`src/rtl/melody_sequencer.sv`:
```
// Buzzer melody sequencer: walks an 8-note ROM, timing each note and gap in ticks.
// Optional `MELODY_LOOP_EN: replay from note 0 forever instead of ending in DONE.
module melody_sequencer #(
   parameter int TICK_DIV = 50000,
   parameter int GAP_MS   = 20,
   parameter int DIV_W    = 18,
   parameter int DUR_W    = 12
) (
   input  logic             iCLK,
   input  logic             iRST,
   input  logic             iSTART,
   input  logic             iSTOP,
   output logic [DIV_W-1:0] oDIV,
   output logic             oTONE_EN,
   output logic [2:0]       oNOTE_IDX,
   output logic             oBUSY,
   output logic             oDONE
);

   localparam int PW = (TICK_DIV > 1) ? $clog2(TICK_DIV) : 1;
   localparam int GW = (GAP_MS > 0) ? $clog2(GAP_MS + 1) : 1;

   typedef enum logic [2:0] {
      S_IDLE,
      S_LOAD,
      S_PLAY,
      S_GAP,
      S_DONE
   } state_t;

   function automatic logic [DIV_W-1:0] rom_div(input logic [2:0] i);
      logic [DIV_W-1:0] d;
      case (i)
         3'd0:    d = DIV_W'(95556);
         3'd1:    d = DIV_W'(85131);
         3'd2:    d = DIV_W'(75843);
         3'd3:    d = '0;
         3'd4:    d = DIV_W'(63776);
         3'd5:    d = DIV_W'(56818);
         3'd6:    d = DIV_W'(50619);
         default: d = DIV_W'(47778);
      endcase
      return d;
   endfunction

   function automatic logic [DUR_W-1:0] rom_dur(input logic [2:0] i);
      return (i == 3'd7) ? DUR_W'(500) : DUR_W'(250);
   endfunction

   state_t           state_q, state_d;
   logic [2:0]       idx_q, idx_d;
   logic [PW-1:0]    presc_q, presc_d;
   logic [DUR_W-1:0] dur_q, dur_d;
   logic [GW-1:0]    gap_q, gap_d;
   logic [DIV_W-1:0] div_q, div_d;
   logic             ten_q, ten_d;
   logic [2:0]       nidx_q, nidx_d;
   logic             busy_q, busy_d;
   logic             done_q, done_d;
   logic             tick;
   logic             note_end;

   assign tick = (presc_q == PW'(TICK_DIV - 1));

   // Next-state and registered-output logic for the note sequencer.
   always_comb begin
      state_d  = state_q;
      idx_d    = idx_q;
      presc_d  = presc_q;
      dur_d    = dur_q;
      gap_d    = gap_q;
      div_d    = div_q;
      ten_d    = ten_q;
      nidx_d   = nidx_q;
      busy_d   = busy_q;
      done_d   = 1'b0;
      note_end = 1'b0;

      if (iSTOP && state_q != S_IDLE) begin
         state_d = S_IDLE;
         idx_d   = '0;
         presc_d = '0;
         dur_d   = '0;
         gap_d   = '0;
         div_d   = '0;
         ten_d   = 1'b0;
         nidx_d  = '0;
         busy_d  = 1'b0;
      end else begin
         unique case (state_q)
            S_IDLE: begin
               presc_d = '0;
               if (iSTART && !iSTOP) begin
                  state_d = S_LOAD;
                  idx_d   = '0;
                  busy_d  = 1'b1;
               end
            end
            S_LOAD: begin
               div_d   = rom_div(idx_q);
               ten_d   = (rom_div(idx_q) != '0);
               dur_d   = rom_dur(idx_q);
               nidx_d  = idx_q;
               presc_d = '0;
               state_d = S_PLAY;
            end
            S_PLAY: begin
               presc_d = tick ? '0 : presc_q + PW'(1);
               if (tick) begin
                  dur_d = dur_q - DUR_W'(1);
                  if (dur_q == DUR_W'(1)) begin
                     ten_d = 1'b0;
                     if (GAP_MS != 0) begin
                        state_d = S_GAP;
                        gap_d   = GW'(GAP_MS);
                        presc_d = '0;
                     end else begin
                        note_end = 1'b1;
                     end
                  end
               end
            end
            S_GAP: begin
               presc_d = tick ? '0 : presc_q + PW'(1);
               if (tick) begin
                  gap_d = gap_q - GW'(1);
                  if (gap_q == GW'(1)) begin
                     note_end = 1'b1;
                  end
               end
            end
            S_DONE: begin
               state_d = S_IDLE;
               div_d   = '0;
               nidx_d  = '0;
               idx_d   = '0;
            end
            default: begin
               state_d = S_IDLE;
            end
         endcase

         if (note_end) begin
            presc_d = '0;
            if (idx_q == 3'd7) begin
`ifdef MELODY_LOOP_EN
               state_d = S_LOAD;
               idx_d   = '0;
`else
               state_d = S_DONE;
               done_d  = 1'b1;
               busy_d  = 1'b0;
`endif
            end else begin
               state_d = S_LOAD;
               idx_d   = idx_q + 3'd1;
            end
         end
      end
   end

   // State and output registers, cleared asynchronously by iRST.
   always_ff @(posedge iCLK or posedge iRST) begin
      if (iRST) begin
         state_q <= S_IDLE;
         idx_q   <= '0;
         presc_q <= '0;
         dur_q   <= '0;
         gap_q   <= '0;
         div_q   <= '0;
         ten_q   <= 1'b0;
         nidx_q  <= '0;
         busy_q  <= 1'b0;
         done_q  <= 1'b0;
      end else begin
         state_q <= state_d;
         idx_q   <= idx_d;
         presc_q <= presc_d;
         dur_q   <= dur_d;
         gap_q   <= gap_d;
         div_q   <= div_d;
         ten_q   <= ten_d;
         nidx_q  <= nidx_d;
         busy_q  <= busy_d;
         done_q  <= done_d;
      end
   end

   assign oDIV      = div_q;
   assign oTONE_EN  = ten_q;
   assign oNOTE_IDX = nidx_q;
   assign oBUSY     = busy_q;
   assign oDONE     = done_q;

endmodule
```
`config.mk`:
```
export PLATFORM = ihp-sg13g2
export DESIGN_NAME = melody_sequencer
export DESIGN_NICKNAME = d
export VERILOG_FILES = /design/src/rtl/melody_sequencer.sv
export SDC_FILE = /design/constraint.sdc
export NUM_CORES = 1
export LEC_CHECK = 0
export BUFFER_PORTS_ARGS = -buffer_cell sg13g2_buf_2
export CORE_MARGIN = 25
export CORE_UTILIZATION = 40
export DETAILED_ROUTE_END_ITERATION = 6
export SLEW_MARGIN = 0
export SYNTH_ARGS = -nofsm -noshare
export SYNTH_HDL_FRONTEND = slang
export SYNTH_SLANG_ARGS = --single-unit
```
`constraint.sdc`:
```
create_clock -name iCLK -period 1.8 [get_ports iCLK]
set_clock_uncertainty 0.2 [all_clocks]
set_input_delay 0.18 -clock iCLK [delete_from_list [all_inputs] [get_ports iCLK]]
set_output_delay 0.18 -clock iCLK [all_outputs]
set_load 0.01 [all_outputs]
```
`ihp-sg13g2_excerpts/config.mk`:
```
# From ihp-sg13g2/config.mk (excerpt)
# The design's config.mk overrides what is set with ?=.
export DONT_USE_CELLS += \
sg13g2_lgcp_1 \
sg13g2_sighold \
sg13g2_slgcp_1 \
sg13g2_dfrbp_2
export CORE_MARGIN ?= 17.5
export PLACE_DENSITY ?= 0.65
export MIN_ROUTING_LAYER    ?= Metal2
export MAX_ROUTING_LAYER    ?= Metal5
```
`ihp-sg13g2_excerpts/tech.lef`:
```
# From ihp-sg13g2/lef/sg13g2_tech.lef (excerpt)
LAYER Metal1
  TYPE ROUTING ;
  DIRECTION HORIZONTAL ;
  PITCH 0.42 ;
  WIDTH 0.16 ;
END Metal1
LAYER Metal2
  TYPE ROUTING ;
  DIRECTION VERTICAL ;
  PITCH 0.48 ;
  WIDTH 0.20 ;
END Metal2
LAYER Metal3
  TYPE ROUTING ;
  DIRECTION HORIZONTAL ;
  PITCH 0.42 ;
  WIDTH 0.20 ;
END Metal3
LAYER Metal4
  TYPE ROUTING ;
  DIRECTION VERTICAL ;
  PITCH 0.48 ;
  WIDTH 0.20 ;
END Metal4
LAYER Metal5
  TYPE ROUTING ;
  DIRECTION HORIZONTAL ;
  PITCH 0.42 ;
  WIDTH 0.20 ;
END Metal5
# From ihp-sg13g2/lef/sg13g2_stdcell.lef (excerpt)
SITE CoreSite
  CLASS CORE ;
  SIZE 0.48 BY 3.78 ;
END CoreSite
```
`ihp-sg13g2_excerpts/setRC.tcl`:
```
# From ihp-sg13g2/setRC.tcl (excerpt)
# kohm/um and pF/um, for estimates until the routed wires are extracted.
set_layer_rc -layer Metal2 -resistance 2.53519E-03 -capacitance 1.69121E-04
set_layer_rc -layer Metal3 -resistance 1.54329E-03 -capacitance 1.82832E-04
set_layer_rc -layer Metal4 -resistance 6.31424E-04 -capacitance 1.66454E-04
set_layer_rc -layer Metal5 -resistance 6.84051E-04 -capacitance 8.57431E-05
set_wire_rc -signal -resistance 2.07259E-03 -capacitance 1.73072E-04
set_wire_rc -clock -resistance 2.48603E-03 -capacitance 1.44812E-04
```
`ihp-sg13g2_excerpts/cells.lib`:
```
/* Parts of the Liberty data used for synthesis and timing (excerpt, values as in the source). It
   holds, for a selection of cell families, the type with the most total area after synthesis of the
   first run. It also covers part of the worst setup path after layout of the first run. Some of
   that path's arcs have their delay table, in full. Further tables are examples, with their first
   few index points only. Everything else is left out. */
/* ihp-sg13g2/lib/sg13g2_stdcell_typ_1p20V_25C.lib */
library (sg13g2_stdcell_typ_1p20V_25C) {
  delay_model : table_lookup;
  capacitive_load_unit (1,pf);
  leakage_power_unit : "1pW";
  time_unit : "1ns";
  voltage_unit : "1V";
  nom_temperature : 25;
  nom_voltage : 1.2;
  operating_conditions (sg13g2_stdcell_typ_1p20V_25C) {
    process : 1;
    temperature : 25;
    voltage : 1.2;
  }
  power_lut_template (POWER_7x7ds1) {
    variable_1 : input_transition_time;
    variable_2 : total_output_net_capacitance;
  }
  lu_table_template (TIMING_DELAY_7x7ds1) {
    variable_1 : input_net_transition;
    variable_2 : total_output_net_capacitance;
  }
  power_lut_template (passive_POWER_7x1ds1) {
    variable_1 : input_transition_time;
  }
  cell (sg13g2_a21oi_1) {
    area : 9.072;
    cell_leakage_power : 114.477;
    pin (Y) {
      direction : "output";
      function : "!((A1*A2)+B1)";
      max_capacitance : 0.3;
    }
    pin (A1) {
      direction : "input";
      capacitance : 0.00301392;
      rise_capacitance : 0.00298592;
      fall_capacitance : 0.00304192;
    }
    pin (A2) {
      direction : "input";
      capacitance : 0.00304949;
      rise_capacitance : 0.00309582;
      fall_capacitance : 0.00300316;
    }
    pin (B1) {
      direction : "input";
      capacitance : 0.00287829;
      rise_capacitance : 0.0029488;
      fall_capacitance : 0.00280779;
    }
  }
  cell (sg13g2_dfrbpq_1) {
    area : 48.9888;
    cell_leakage_power : 510.516;
    pin (Q) {
      direction : "output";
      function : "IQ";
      max_capacitance : 0.3;
    }
    pin (CLK) {
      direction : "input";
      capacitance : 0.00276968;
      rise_capacitance : 0.00296935;
      fall_capacitance : 0.00253673;
      internal_power () {
        rise_power (passive_POWER_7x1ds1) {
          index_1 ("0.0186, 0.0966");
          values ( \
            "0.0110468, 0.0106605" \
          );
        }
      }
    }
    pin (D) {
      direction : "input";
      capacitance : 0.00141962;
      rise_capacitance : 0.00140953;
      fall_capacitance : 0.00142972;
    }
    pin (RESET_B) {
      direction : "input";
      capacitance : 0.00508666;
      rise_capacitance : 0.00509659;
      fall_capacitance : 0.00507838;
    }
    ff (IQ,IQN) {
      clear : "RESET_B'";
      clocked_on : "CLK";
      next_state : "D";
    }
  }
  cell (sg13g2_nor2_1) {
    area : 7.2576;
    cell_leakage_power : 82.9235;
    pin (Y) {
      direction : "output";
      function : "!(A+B)";
      max_capacitance : 0.3;
      timing () {
        related_pin : "A";
        timing_sense : negative_unate;
        timing_type : combinational;
        cell_rise (TIMING_DELAY_7x7ds1) {
          index_1 ("0.0186, 0.0966, 0.174, 0.3294, 0.6408, 1.263, 2.5074");
          index_2 ("0.001, 0.0234, 0.039, 0.0648, 0.108, 0.18, 0.3");
          values ( \
            "0.0419479, 0.172917, 0.262696, 0.410879, 0.65908, 1.07259, 1.76256", \
            "0.0656106, 0.20404, 0.294121, 0.442904, 0.691418, 1.10509, 1.79543", \
            "0.078468, 0.231196, 0.322426, 0.471306, 0.720053, 1.13415, 1.82326", \
            "0.0942048, 0.278964, 0.376611, 0.528871, 0.778382, 1.19248, 1.88214", \
            "0.113173, 0.354733, 0.468592, 0.635964, 0.89528, 1.31255, 2.0027", \
            "0.138483, 0.462657, 0.607311, 0.806095, 1.09842, 1.54006, 2.23976", \
            "0.171975, 0.607649, 0.801928, 1.06065, 1.41535, 1.92632, 2.68189" \
          );
        }
      }
      internal_power () {
        related_pin : "B";
        rise_power (POWER_7x7ds1) {
          index_1 ("0.0186, 0.0966");
          index_2 ("0.001, 0.0234, 0.039");
          values ( \
            "0.00214703, 0.00254861, 0.00255102", \
            "0.00206685, 0.00230515, 0.00233929" \
          );
        }
      }
    }
    pin (A) {
      direction : "input";
      capacitance : 0.00304068;
      rise_capacitance : 0.00301218;
      fall_capacitance : 0.00306918;
    }
    pin (B) {
      direction : "input";
      capacitance : 0.00291906;
      rise_capacitance : 0.00299277;
      fall_capacitance : 0.00284534;
    }
  }
  cell (sg13g2_o21ai_1) {
    area : 9.072;
    pin (Y) {
      direction : "output";
      function : "!((A1+A2)*B1)";
      max_capacitance : 0.3;
      timing () {
        related_pin : "A1";
        timing_sense : negative_unate;
        timing_type : combinational;
        cell_fall (TIMING_DELAY_7x7ds1) {
          index_1 ("0.0186, 0.0966, 0.174, 0.3294, 0.6408, 1.263, 2.5074");
          index_2 ("0.001, 0.0234, 0.039, 0.0648, 0.108, 0.18, 0.3");
          values ( \
            "0.0463427, 0.141384, 0.206096, 0.312835, 0.491527, 0.788969, 1.28459", \
            "0.0732122, 0.176555, 0.241735, 0.348663, 0.527427, 0.824863, 1.32033", \
            "0.089886, 0.206298, 0.274053, 0.382101, 0.560917, 0.858647, 1.35448", \
            "0.11147, 0.254549, 0.329951, 0.444608, 0.626838, 0.925009, 1.42063", \
            "0.137592, 0.328458, 0.419869, 0.550991, 0.749079, 1.05726, 1.55546", \
            "0.166737, 0.433131, 0.552685, 0.716619, 0.949946, 1.29328, 1.81636", \
            "0.199399, 0.565233, 0.732938, 0.954609, 1.25187, 1.66783, 2.264" \
          );
        }
      }
    }
    pin (A1) {
      direction : "input";
      capacitance : 0.00337155;
      rise_capacitance : 0.00346418;
      fall_capacitance : 0.00327892;
    }
    pin (A2) {
      direction : "input";
      capacitance : 0.0033406;
      rise_capacitance : 0.00352754;
      fall_capacitance : 0.00315366;
    }
    pin (B1) {
      direction : "input";
      capacitance : 0.00320963;
      rise_capacitance : 0.00329962;
      fall_capacitance : 0.00311964;
    }
  }
}
```
# Cells and area after synthesis of the first run, for the excerpt's cell types
[synth_cell_usage]
columns = ["cell", "n", "area_um2"]
rows = [
  ["dfrbpq_1", 60, 2939.3],
  ["nor2_1", 55, 399.2],
  ["a21oi_1", 39, 353.8],
  ["o21ai_1", 31, 281.2],
  ["other types (34)", 273, 2775.5],
  ["all cells", 458, 6749.0],
]

# Cell delays on the worst setup path of the routed design of the first run
# With extracted wires. A load is pins plus wire; the timer also models wire resistance, so a delay can differ from the table's value at that load.
[layout_launch]
path_type = "register -> register"
launch_clk_at_ns = 0.3305
[layout_path_arcs]
columns = ["cell", "pins", "edge_in_out", "input_wire_delay_ns", "input_transition_ns", "output_load_pF", "cell_delay_ns"]
rows = [
  ["dfrbpq_1", "CLK->Q", "rise->rise", 0.0000, 0.0316, 0.0307, 0.2480],
  ["and4_2", "A->X", "rise->rise", 0.0001, 0.1299, 0.0178, 0.2229],
  ["nand4_1", "C->Y", "rise->fall", 0.0002, 0.0696, 0.0109, 0.1758],
  ["buf_1", "A->X", "fall->fall", 0.0002, 0.1571, 0.0157, 0.1388],
  ["nor2_1", "A->Y", "fall->rise", 0.0002, 0.0595, 0.0174, 0.1528],
  ["buf_2", "A->X", "rise->rise", 0.0001, 0.1696, 0.0439, 0.1839],
  ["o21ai_1", "A1->Y", "rise->fall", 0.0002, 0.1000, 0.0058, 0.0962],
  ["a21o_1", "A2->X", "fall->fall", 0.0001, 0.0593, 0.0024, 0.1209],
]
[layout_path_end]
arrival_ns = 1.6709
t_required_ns = 1.8165
slack_ns = 0.1456

==> out/metrics.csv, run 1 <==
metric,value,unit
ant_nets,0,
cp_max_fo,8,
timing.fmax,604,MHz
dp_hpwl,10.1,mm
initial_core_util,41.9,%
syn-instance-count,458,
syn_area,0.00675,mm2
finalCritPeriodShare,91.9,%
taps,0,
areaGrowthSynthToFinish,9.57,%
worst_ep_required_time,1.82,ns
rows,33,
syn-num-nets,462,
grt_usage,5.76,%
core_area,0.0161,mm2
grt_pass1_vias,3480,
drv_slew,0,
dr.pass1.iters,4,
maxCapViolCount,0,
end_kind,flip-flop,
grt_pass1_wl,21.5,mm
rsz0062_at_grt,no,
fin_area,0.00740,mm2
fin_crit,1.65,ns
post_dp_cell_area,0.00695,mm2
worstSetupStartpoint,presc_q[0],
crit_arrival,1.67,ns
worst_path_max_delay_cell,dfrbpq_1,
cts.sinks,60,
violations,max-fanout violations,
cts_tree,built,
worstHoldPathType,primary input to flip-flop,
status,"complete, but fails checks",
metal2_length,6.84,mm
antenna_found_initial,0,
vias_per_cell,6.73,
synth-seq-area-share,43.6,%
whs,0.0330,ns
final-hold-violation-count,0,
synth_area_per_cell,14.7,um2
drt_iter0_markers,248,
dieArea,0.0324,mm2
fin_tns_setup,0,ns
routed_wl,12.9,mm
cts_buffers,17,
io_pins,28,
drv_fanout,1,
dr_wl_metal3,5.61,mm
clk_path_buf_depth,2,
grt-ovfl-total,0,
worstReg2RegStart,presc_q[0],
post_cts.repair.setup_buffers,0,
power_density,567,mW/mm2
num_vias,3506,
port_buffers,26,
startpoint_type,flip-flop,
nNetsFinal,523,
vdd_drop_max,8350,uV
hold_start,iSTOP,
wl_per_cell,24.8,um
grt_max_degree,17,
yosysWarnings,1,
ys_ff_latch,60,
crit_type,flip-flop to flip-flop,
layout-drive-gt1-share,11.5,%
dieHeight,180,um
metal4_length,494,um
num_antenna_cells,0,
setup_viol,0,
worst_slew_pin_slew,0.317,ns
dieWidth,180,um
clkLatencyLatePin,0.33,ns
cts-root-buf,buf_4,
gp_congestion,0.459,
final_util,45.9,%
power_leakage,576,nW
synth_ff_type,dfrbpq_1,
drcViolationCount,0,
htree_levels,4,
clk_pin_slew,0.03,ns
yosysUniqueCellTypes,38,
maxSlewHeadroom,87.3,%
crit_chain,and4_2 -> nand4_1 -> buf_1 -> nor2_1 -> buf_2 -> o21ai_1 -> a21o_1,
critPathMaxStageDelay,0.25,ns
[layer usage]
layer | vias to the layer above | track usage (%) | part of all wire [%]
Metal1 | 1785 | - | -
Metal2 | 1609 | 15.0 | 53
Metal3 | 110 | 8.71 | 43
Metal4 | 2 | 0 | 3.8
Metal5 | - | 0 | 0.015
[sequential cells by signal, indices dropped and copies added (netlist names)]
name       flops
dur_q         12
gap_q          5
idx_q          3
oBUSY          1
oDIV          16
oDONE          1
oNOTE_IDX      2
oTONE_EN       1
presc_q       16
state_q        3
[worst paths after layout]
check	to	slack, ns	cells past startpoint
setup / recovery	dur_q[3]	0.15	7
max in group asynchronous	gap_q[0]	0.59	5
setup reg to reg	dur_q[3]	0.15	7
min in group asynchronous	oNOTE_IDX[1]	0.33	3
hold reg to reg	oDIV[6]	0.10	2
hold / removal	idx_q[2]	0.03	4
[critical path: cells and delay by family (launching register included)]
kind	cells	cell delay, ns
buffers and inverters	2	0.32
DFF	1	0.25
and+or+nand+nor	3	0.55
AOI/OAI and AO/OA	2	0.22
[Yosys cell counts, drive strengths merged, types with 9 or more instances]
cell / instances / area [um2]
a21o: 11 / 140
nor2: 56 / 410
inv: 21 / 116
nor4: 15 / 196
nor3: 23 / 223
buf: 43 / 463
dfrbpq: 60 / 2940
a21oi: 40 / 368
or2: 9 / 81.6
nand3: 22 / 200
nand2: 43 / 312
nand4: 11 / 120
a22oi: 15 / 163
o21ai: 31 / 281
[kinds of logic after synthesis]
group	Yosys count	share of synthesized area (%)
simple gates	218	29.4
compound gates	105	15.8
buf+inv	64	8.58
flops	60	43.6
mux	8	2.15
xor+xnor	2	0.430
other cells	1	0.108
[cell type report]
cell class	instances	area [um2]
fill	986	8710
multi-input combinational	333	3220
clock buffer	17	392
tie	1	7.26
inverter	21	116
clock inverter	4	21.8
sequential	60	2940
timing repair buffer	85	695
[power by group]
part	internal (W)	total (W)	switching, W
Combinational	0.000346	0.000937	0.000591
Clock	0.000675	0.00107	0.000394
Sequential	0.00209	0.00219	0.000100
[layout by cell type, fill, tap and decap left out]
cell	count
a22oi_1	15
nor2_1	55
inv_1	24
or2_1	9
xor2_1	1
and4_1	3
buf_2	33
nand2b_1	7
dfrbpq_1	60
a21oi_1	39
tielo	1
nor2b_2	1
nand3b_1	2
dlygate4sd3_1	2
or3_1	4
nor4_1	12
nor3_1	21
a21oi_2	1
nor3_2	2
nor2_2	1
inv_2	1
a21o_1	11
and4_2	1
buf_1	50
mux2_1	8
a221oi_1	8
buf_4	1
or4_1	6
and2_1	8
xnor2_1	1
nand3_1	22
nand2_1	43
and3_1	1
nor4_2	3
o21ai_1	31
buf_8	16
nand4_1	11
nor2b_1	6
[stage by stage]
stage                     cells  total power, W  setup slack (ns)
after CTS                   521         0.00422             0.122
after global placement      498         0.00312             0.214
after detailed placement    498         0.00314             0.120
after floorplan             458         0.00284             0.160
after global routing        521         0.00444            0.0549
final                       521         0.00420             0.146
[what timing repair did]
item | CTS | global route
hold buffers | 2 | 0
hold endpoints to repair | 5 | 0
resized for setup | 0 | 1
setup endpoints to repair | 0 | 5
(Power assumes the default switching activity.)
==> run 2, diff against run 1 <==
Settings changed: CELL_PAD_IN_SITES_DETAIL_PLACEMENT from default to 1, CELL_PAD_IN_SITES_GLOBAL_PLACEMENT from default to 1, MAX_ROUTING_LAYER from default to Metal4, PLACE_DENSITY_LB_ADDON from default to 0.1.
Clock period 1.8 ns to 1.87 ns, I/O delays scaled along.
==> out/metrics.csv, run 2 (synthesized netlist as in run 1, its figures left out) <==
metric,value,unit,change
layout-drive-gt1-share,12.1,%,+0.62 points
mostFrequentLayoutCells,"60 x dfrbpq_1, 54 x nor2_1, 46 x buf_1",,
fin_ws,0.162,ns,+0.0169 ns
worstHoldPathType,primary input to asynchronous set/reset pin,,
grt_usage,8.59,%,+2.8 points
routed_wl,14.2,mm,+9.8%
cts_buffers,17,,unchanged
vias_per_cell,6.57,,-2.4%
grt_max_degree,17,,unchanged
taps,0,,unchanged
dr.pass1.iters,4,,unchanged
antenna_found_initial,0,,unchanged
initial_core_util,41.9,%,unchanged
drv_fanout,1,,unchanged
crit_top_cell,buf_2,,
cp_max_fo,7,,-1
htree_levels,4,,unchanged
status,"complete, but fails checks",,
vdd_drop_max,6030,uV,-28%
whs,0.0429,ns,+0.00997 ns
drv_slew,0,,unchanged
maxCapViolCount,0,,unchanged
gp_congestion,0.567,,+24%
critPathMaxStageDelay,0.24,ns,about the same
rows,33,,unchanged
io_pins,28,,unchanged
dieWidth,180,um,unchanged
grt-ovfl-total,0,,unchanged
final_common_cell,dfrbpq_1,,
crit_arrival,1.69,ns,+0.02 ns
power_leakage,524,nW,-9.0%
cts-root-buf,buf_4,,
preCtsSetupSlack,0.0755,ns,-0.0441 ns
startpoint_type,flip-flop,,
nNetsFinal,521,,-0.38%
clk_pin_slew,0.03,ns,about the same
fin_tns_setup,0,ns,unchanged
num_antenna_cells,0,,unchanged
wl_per_cell,27.4,um,+10%
worst_slew_pin_slew,0.368,ns,+0.0510 ns
maxSlewHeadroom,85.3,%,-2.0 points
worst_path_max_delay_cell,dfrbpq_1,,
end_kind,flip-flop,,
finalCritPeriodShare,91.3,%,-0.60 points
grt_pass1_wl,22.9,mm,+6.8%
ant_nets,0,,unchanged
power_density,549,mW/mm2,-3.2%
grt_pass1_vias,3638,,+4.5%
core_area,0.0161,mm2,unchanged
worst_ep_required_time,1.86,ns,+0.04 ns
cts_tree,built,,
clkLatencyLatePin,0.34,ns,about the same
clk_path_buf_depth,2,,unchanged
fillers,1161,,+18%
dieArea,0.0324,mm2,unchanged
drcViolationCount,0,,unchanged
dieHeight,180,um,unchanged
crit_chain,and4_2 -> nand4_1 -> buf_2 -> buf_2 -> nor3_2 -> nand3_1 -> a221oi_1,,
port_buffers,26,,unchanged
areaGrowthSynthToFinish,10.1,%,
setup_viol,0,,unchanged
timing.fmax,586,MHz,-3.1%
final-hold-violation-count,0,,unchanged
dp_hpwl,11.0,mm,+9.3%
num_vias,3410,,-2.7%
drt_iter0_markers,155,,-38%
cts.sinks,60,,unchanged
rsz0062_at_grt,no,,
fin_crit,1.71,ns,+0.0531 ns
violations,max-fanout violations,,
crit_type,flip-flop to flip-flop,,
==> run 2: changes by cell type in the layout (fill, tap and decap cells not counted) <==
cell	change
nor2_1	-1
nor2_2	+1
buf_1	-4
buf_8	+2
buf_4	+2
buf_2	-2
==> run 2: what timing repair did <==
| action | CTS | global route |
|---|---|---|
| endpoints found under the setup margin | 0 | 9 |
| hold endpoints to repair | 2 | 1 |
| setup buffers | 0 | 3 |
| resized for setup | 0 | 1 |
| hold buffers | 1 | 1 |
==> run 2: power by group <==
part	total, W	switching, W	internal [W]
Combinational	0.000929	0.000589	0.000340
Sequential	0.00211	0.0000983	0.00201
Clock	0.00104	0.000391	0.000650
==> run 2: worst max-delay path, delay by kind of cell, from the launching register on <==
family / cells / cell delay (ns)
AO/OA/AOI/OAI: 1 / 0.17
buffers and inverters: 2 / 0.22
flip-flops: 1 / 0.24
AND/OR/NAND/NOR: 4 / 0.71
==> run 2: final timing paths <==
| check | startpoint | end | slack, ns | cells past startpoint |
|---|---|---|---|---|
| max | presc_q[2] | state_q[0] | 0.16 | 7 |
| min | iRST | oDIV[14] | 0.04 | 2 |
| max reg2reg | presc_q[2] | state_q[0] | 0.16 | 7 |
| min reg2reg | oDIV[6] | oDIV[6] | 0.09 | 2 |
| max in group asynchronous | iRST | oDIV[8] | 0.97 | 4 |
| min in group iCLK | oDIV[6] | oDIV[6] | 0.09 | 2 |
==> run 2: stage by stage <==
step | total power, W | std cells | util, % | instance area (um2)
5_1_grt | 0.00429 | 519 | 46.1 | 7430
6_report | 0.00408 | 519 | 46.1 | 7430
3_3_place_gp | 0.00304 | 493 | 43.2 | 6950
2_1_floorplan | 0.00273 | 458 | - | 6750
3_5_place_dp | 0.00306 | 493 | 43.2 | 6950
4_1_cts | 0.00411 | 515 | 45.8 | 7380
==> run 2: routing by layer <==
metal,vias up,share of wire (%),track usage [%],routed length (um)
Metal5,-,0,-,0
Metal4,0,1.5,0,208
Metal3,44,42,9.42,6030
Metal1,1770,-,-,-
Metal2,1596,56,16.1,7970
==> run 2: final cells by class <==
| class | instances | area [um2] | share of cell area (%) |
|---|---|---|---|
| clock buffers | 17 | 392 | 5.28 |
| clock inverters | 4 | 21.8 | 0.293 |
| inverters | 21 | 116 | 1.56 |
| multi-input cells | 333 | 3230 | 43.5 |
| flip-flops and latches | 60 | 2940 | 39.6 |
| tie cells | 1 | 7.26 | 0.0977 |
| repair buffers | 83 | 724 | 9.75 |
==> run 3, diff against run 2 <==
Settings changed: CORE_UTILIZATION 40 to 45.
==> out/metrics.csv, run 3 (synthesized netlist as in run 1, its figures left out) <==
metric,value,unit,change
status,"complete, but fails checks",,
violations,max-fanout violations,,
antenna_found_initial,0,,unchanged
dieArea,0.0297,mm2,-8.1%
num_vias,3429,,+0.56%
areaGrowthSynthToFinish,10.0,%,about the same
htree_levels,4,,unchanged
worst_ep_required_time,1.88,ns,+0.02 ns
p_total,0.00410,W,+0.42%
fillers,1040,,-10%
dr_wl_metal3,6.18,mm,+2.5%
dieWidth,172,um,-4.1%
ff2ff_path_depth,7,,unchanged
drv_fanout,1,,unchanged
drv_slew,0,,unchanged
critPathMaxStageDelay,0.24,ns,about the same
fin_crit,1.65,ns,-0.0603 ns
initial_core_util,45.8,%,+3.9 points
cts_buffers,17,,unchanged
timing.fmax,607,MHz,+3.7%
mostFrequentLayoutCells,"60 x dfrbpq_1, 55 x nor2_1, 48 x buf_1",,
end_kind,flip-flop,,
finalCritPeriodShare,88.1,%,-3.2 points
vdd_drop_max,9010,uV,+49%
multi_input_area,0.00322,mm2,-0.11%
cts_tree,built,,
grt_pass1_vias,3694,,+1.5%
port_buffers,26,,unchanged
clk_pin_slew,0.03,ns,about the same
routed_wl,14.2,mm,-0.14%
rows,32,,-3.0%
dieHeight,172,um,-4.1%
maxCapViolCount,0,,unchanged
crit_chain,and4_2 -> nand4_1 -> buf_4 -> or2_1 -> buf_1 -> a221oi_1 -> a21o_1,,
worst_path_max_delay_cell,dfrbpq_1,,
maxSlewHeadroom,85.6,%,+0.28 points
io_pins,28,,unchanged
grt_pass1_wl,23.2,mm,+1.3%
taps,0,,unchanged
worstHoldPathType,primary input to asynchronous set/reset pin,,
rsz0062_at_grt,no,,
worstReg2RegStart,presc_q[1],,
wl_per_cell,27.3,um,-0.33%
worst_slew_pin_slew,0.361,ns,-0.00705 ns
startpoint_type,flip-flop,,
nNetsFinal,522,,+0.19%
setup_viol,0,,unchanged
power_leakage,443,nW,-15%
core_area,0.0147,mm2,-8.4%
num_antenna_cells,0,,unchanged
metal2_length,7.79,mm,-2.3%
cts.sinks,60,,unchanged
dp_hpwl,10.8,mm,-1.6%
grt-ovfl-total,0,,unchanged
crit_arrival,1.66,ns,-0.03 ns
metal4_length,219,um,+5.3%
drcViolationCount,0,,unchanged
drt_iter0_markers,151,,-2.6%
dr.pass1.iters,4,,unchanged
cts_resized,0,,unchanged
grt_usage,9.40,%,+0.81 points
clkLatencyLatePin,0.33,ns,about the same
reg2reg_slack,0.22,ns,+0.06 ns
seqCellArea,0.00294,mm2,unchanged
final_common_cell,dfrbpq_1,,
fin_tns_setup,0,ns,unchanged
r2r_end,dur_q[8],,
crit_type,flip-flop to flip-flop,,
gp_congestion,0.562,,-0.83%
power_density,552,mW/mm2,+0.47%
grt_max_degree,17,,unchanged
final-hold-violation-count,0,,unchanged
cp_max_fo,7,,unchanged
clk_path_buf_depth,2,,unchanged
cts-root-buf,buf_4,,
ant_nets,0,,unchanged
vias_per_cell,6.59,,+0.36%
layout-drive-gt1-share,11.7,%,-0.41 points
==> run 3: cell types whose count changed in the layout (fill, tap and decap cells not counted), sizes merged <==
cell	before	now
buf	98	99
==> run 3: layer usage <==
layer   vias to the layer above  global-route usage, %  share of wire (%)
Metal3                       47                   10.4                 44
Metal1                     1770                      -                  -
Metal5                        -                      -                  0
Metal4                        0                  0.108                1.5
Metal2                     1612                   17.4                 55
==> run 3: stage by stage <==
stage | instance area (um2) | hold slack [ns] | util, % | setup slack [ns] | std cells
after floorplan | 6750 | 0.0829 | - | 0.223 | 458
after global placement | 6960 | 0.0836 | 47.2 | 0.199 | 495
after detailed placement | 6960 | 0.0888 | 47.2 | 0.104 | 495
after CTS | 7400 | 0.00658 | 50.2 | 0.0951 | 518
after global routing | 7420 | 0.00605 | 50.3 | 0.105 | 520
final | 7420 | 0.00643 | 50.3 | 0.223 | 520
==> run 3: report_power, final <==
part / switching (W) / internal, W
clock: 0.000393 / 0.000650
sequential: 0.0000972 / 0.00201
combinational: 0.000592 / 0.000354
==> run 3: layout make-up <==
class	count	share of cell area, %
Tie cell	1	0.0978
Multi-Input combinational cell	333	43.4
Inverter	21	1.56
Timing Repair Buffer	84	9.75
Clock buffer	17	5.28
Clock inverter	4	0.293
Sequential cell	60	39.6
==> run 3: how the worst max path moves through the flow <==
stage	depth (start not counted)	end	startpoint	slack [ns]
2_1_floorplan	1	dur_q[0]	iRST	0.22
3_3_place_gp	6	dur_q[2]	presc_q[2]	0.20
3_5_place_dp	6	dur_q[8]	presc_q[1]	0.10
4_1_cts	6	dur_q[8]	presc_q[1]	0.1
5_1_grt	7	dur_q[8]	presc_q[2]	0.10
6_report	7	dur_q[8]	presc_q[1]	0.22
==> run 3: repair_timing <==
item	4_1_cts	5_1_grt
endpoints found under the setup margin	0	7
hold buffers	2	0
setup buffers	0	2
endpoints found under the hold margin	5	0
==> run 3: worst max-delay path, delay by kind of cell, from the launching register on <==
| kind | cells | cell delay, ns |
|---|---|---|
| AO/OA/AOI/OAI | 2 | 0.28 |
| buffers and inverters | 2 | 0.28 |
| flip-flops | 1 | 0.24 |
| AND/OR/NAND/NOR | 3 | 0.52 |
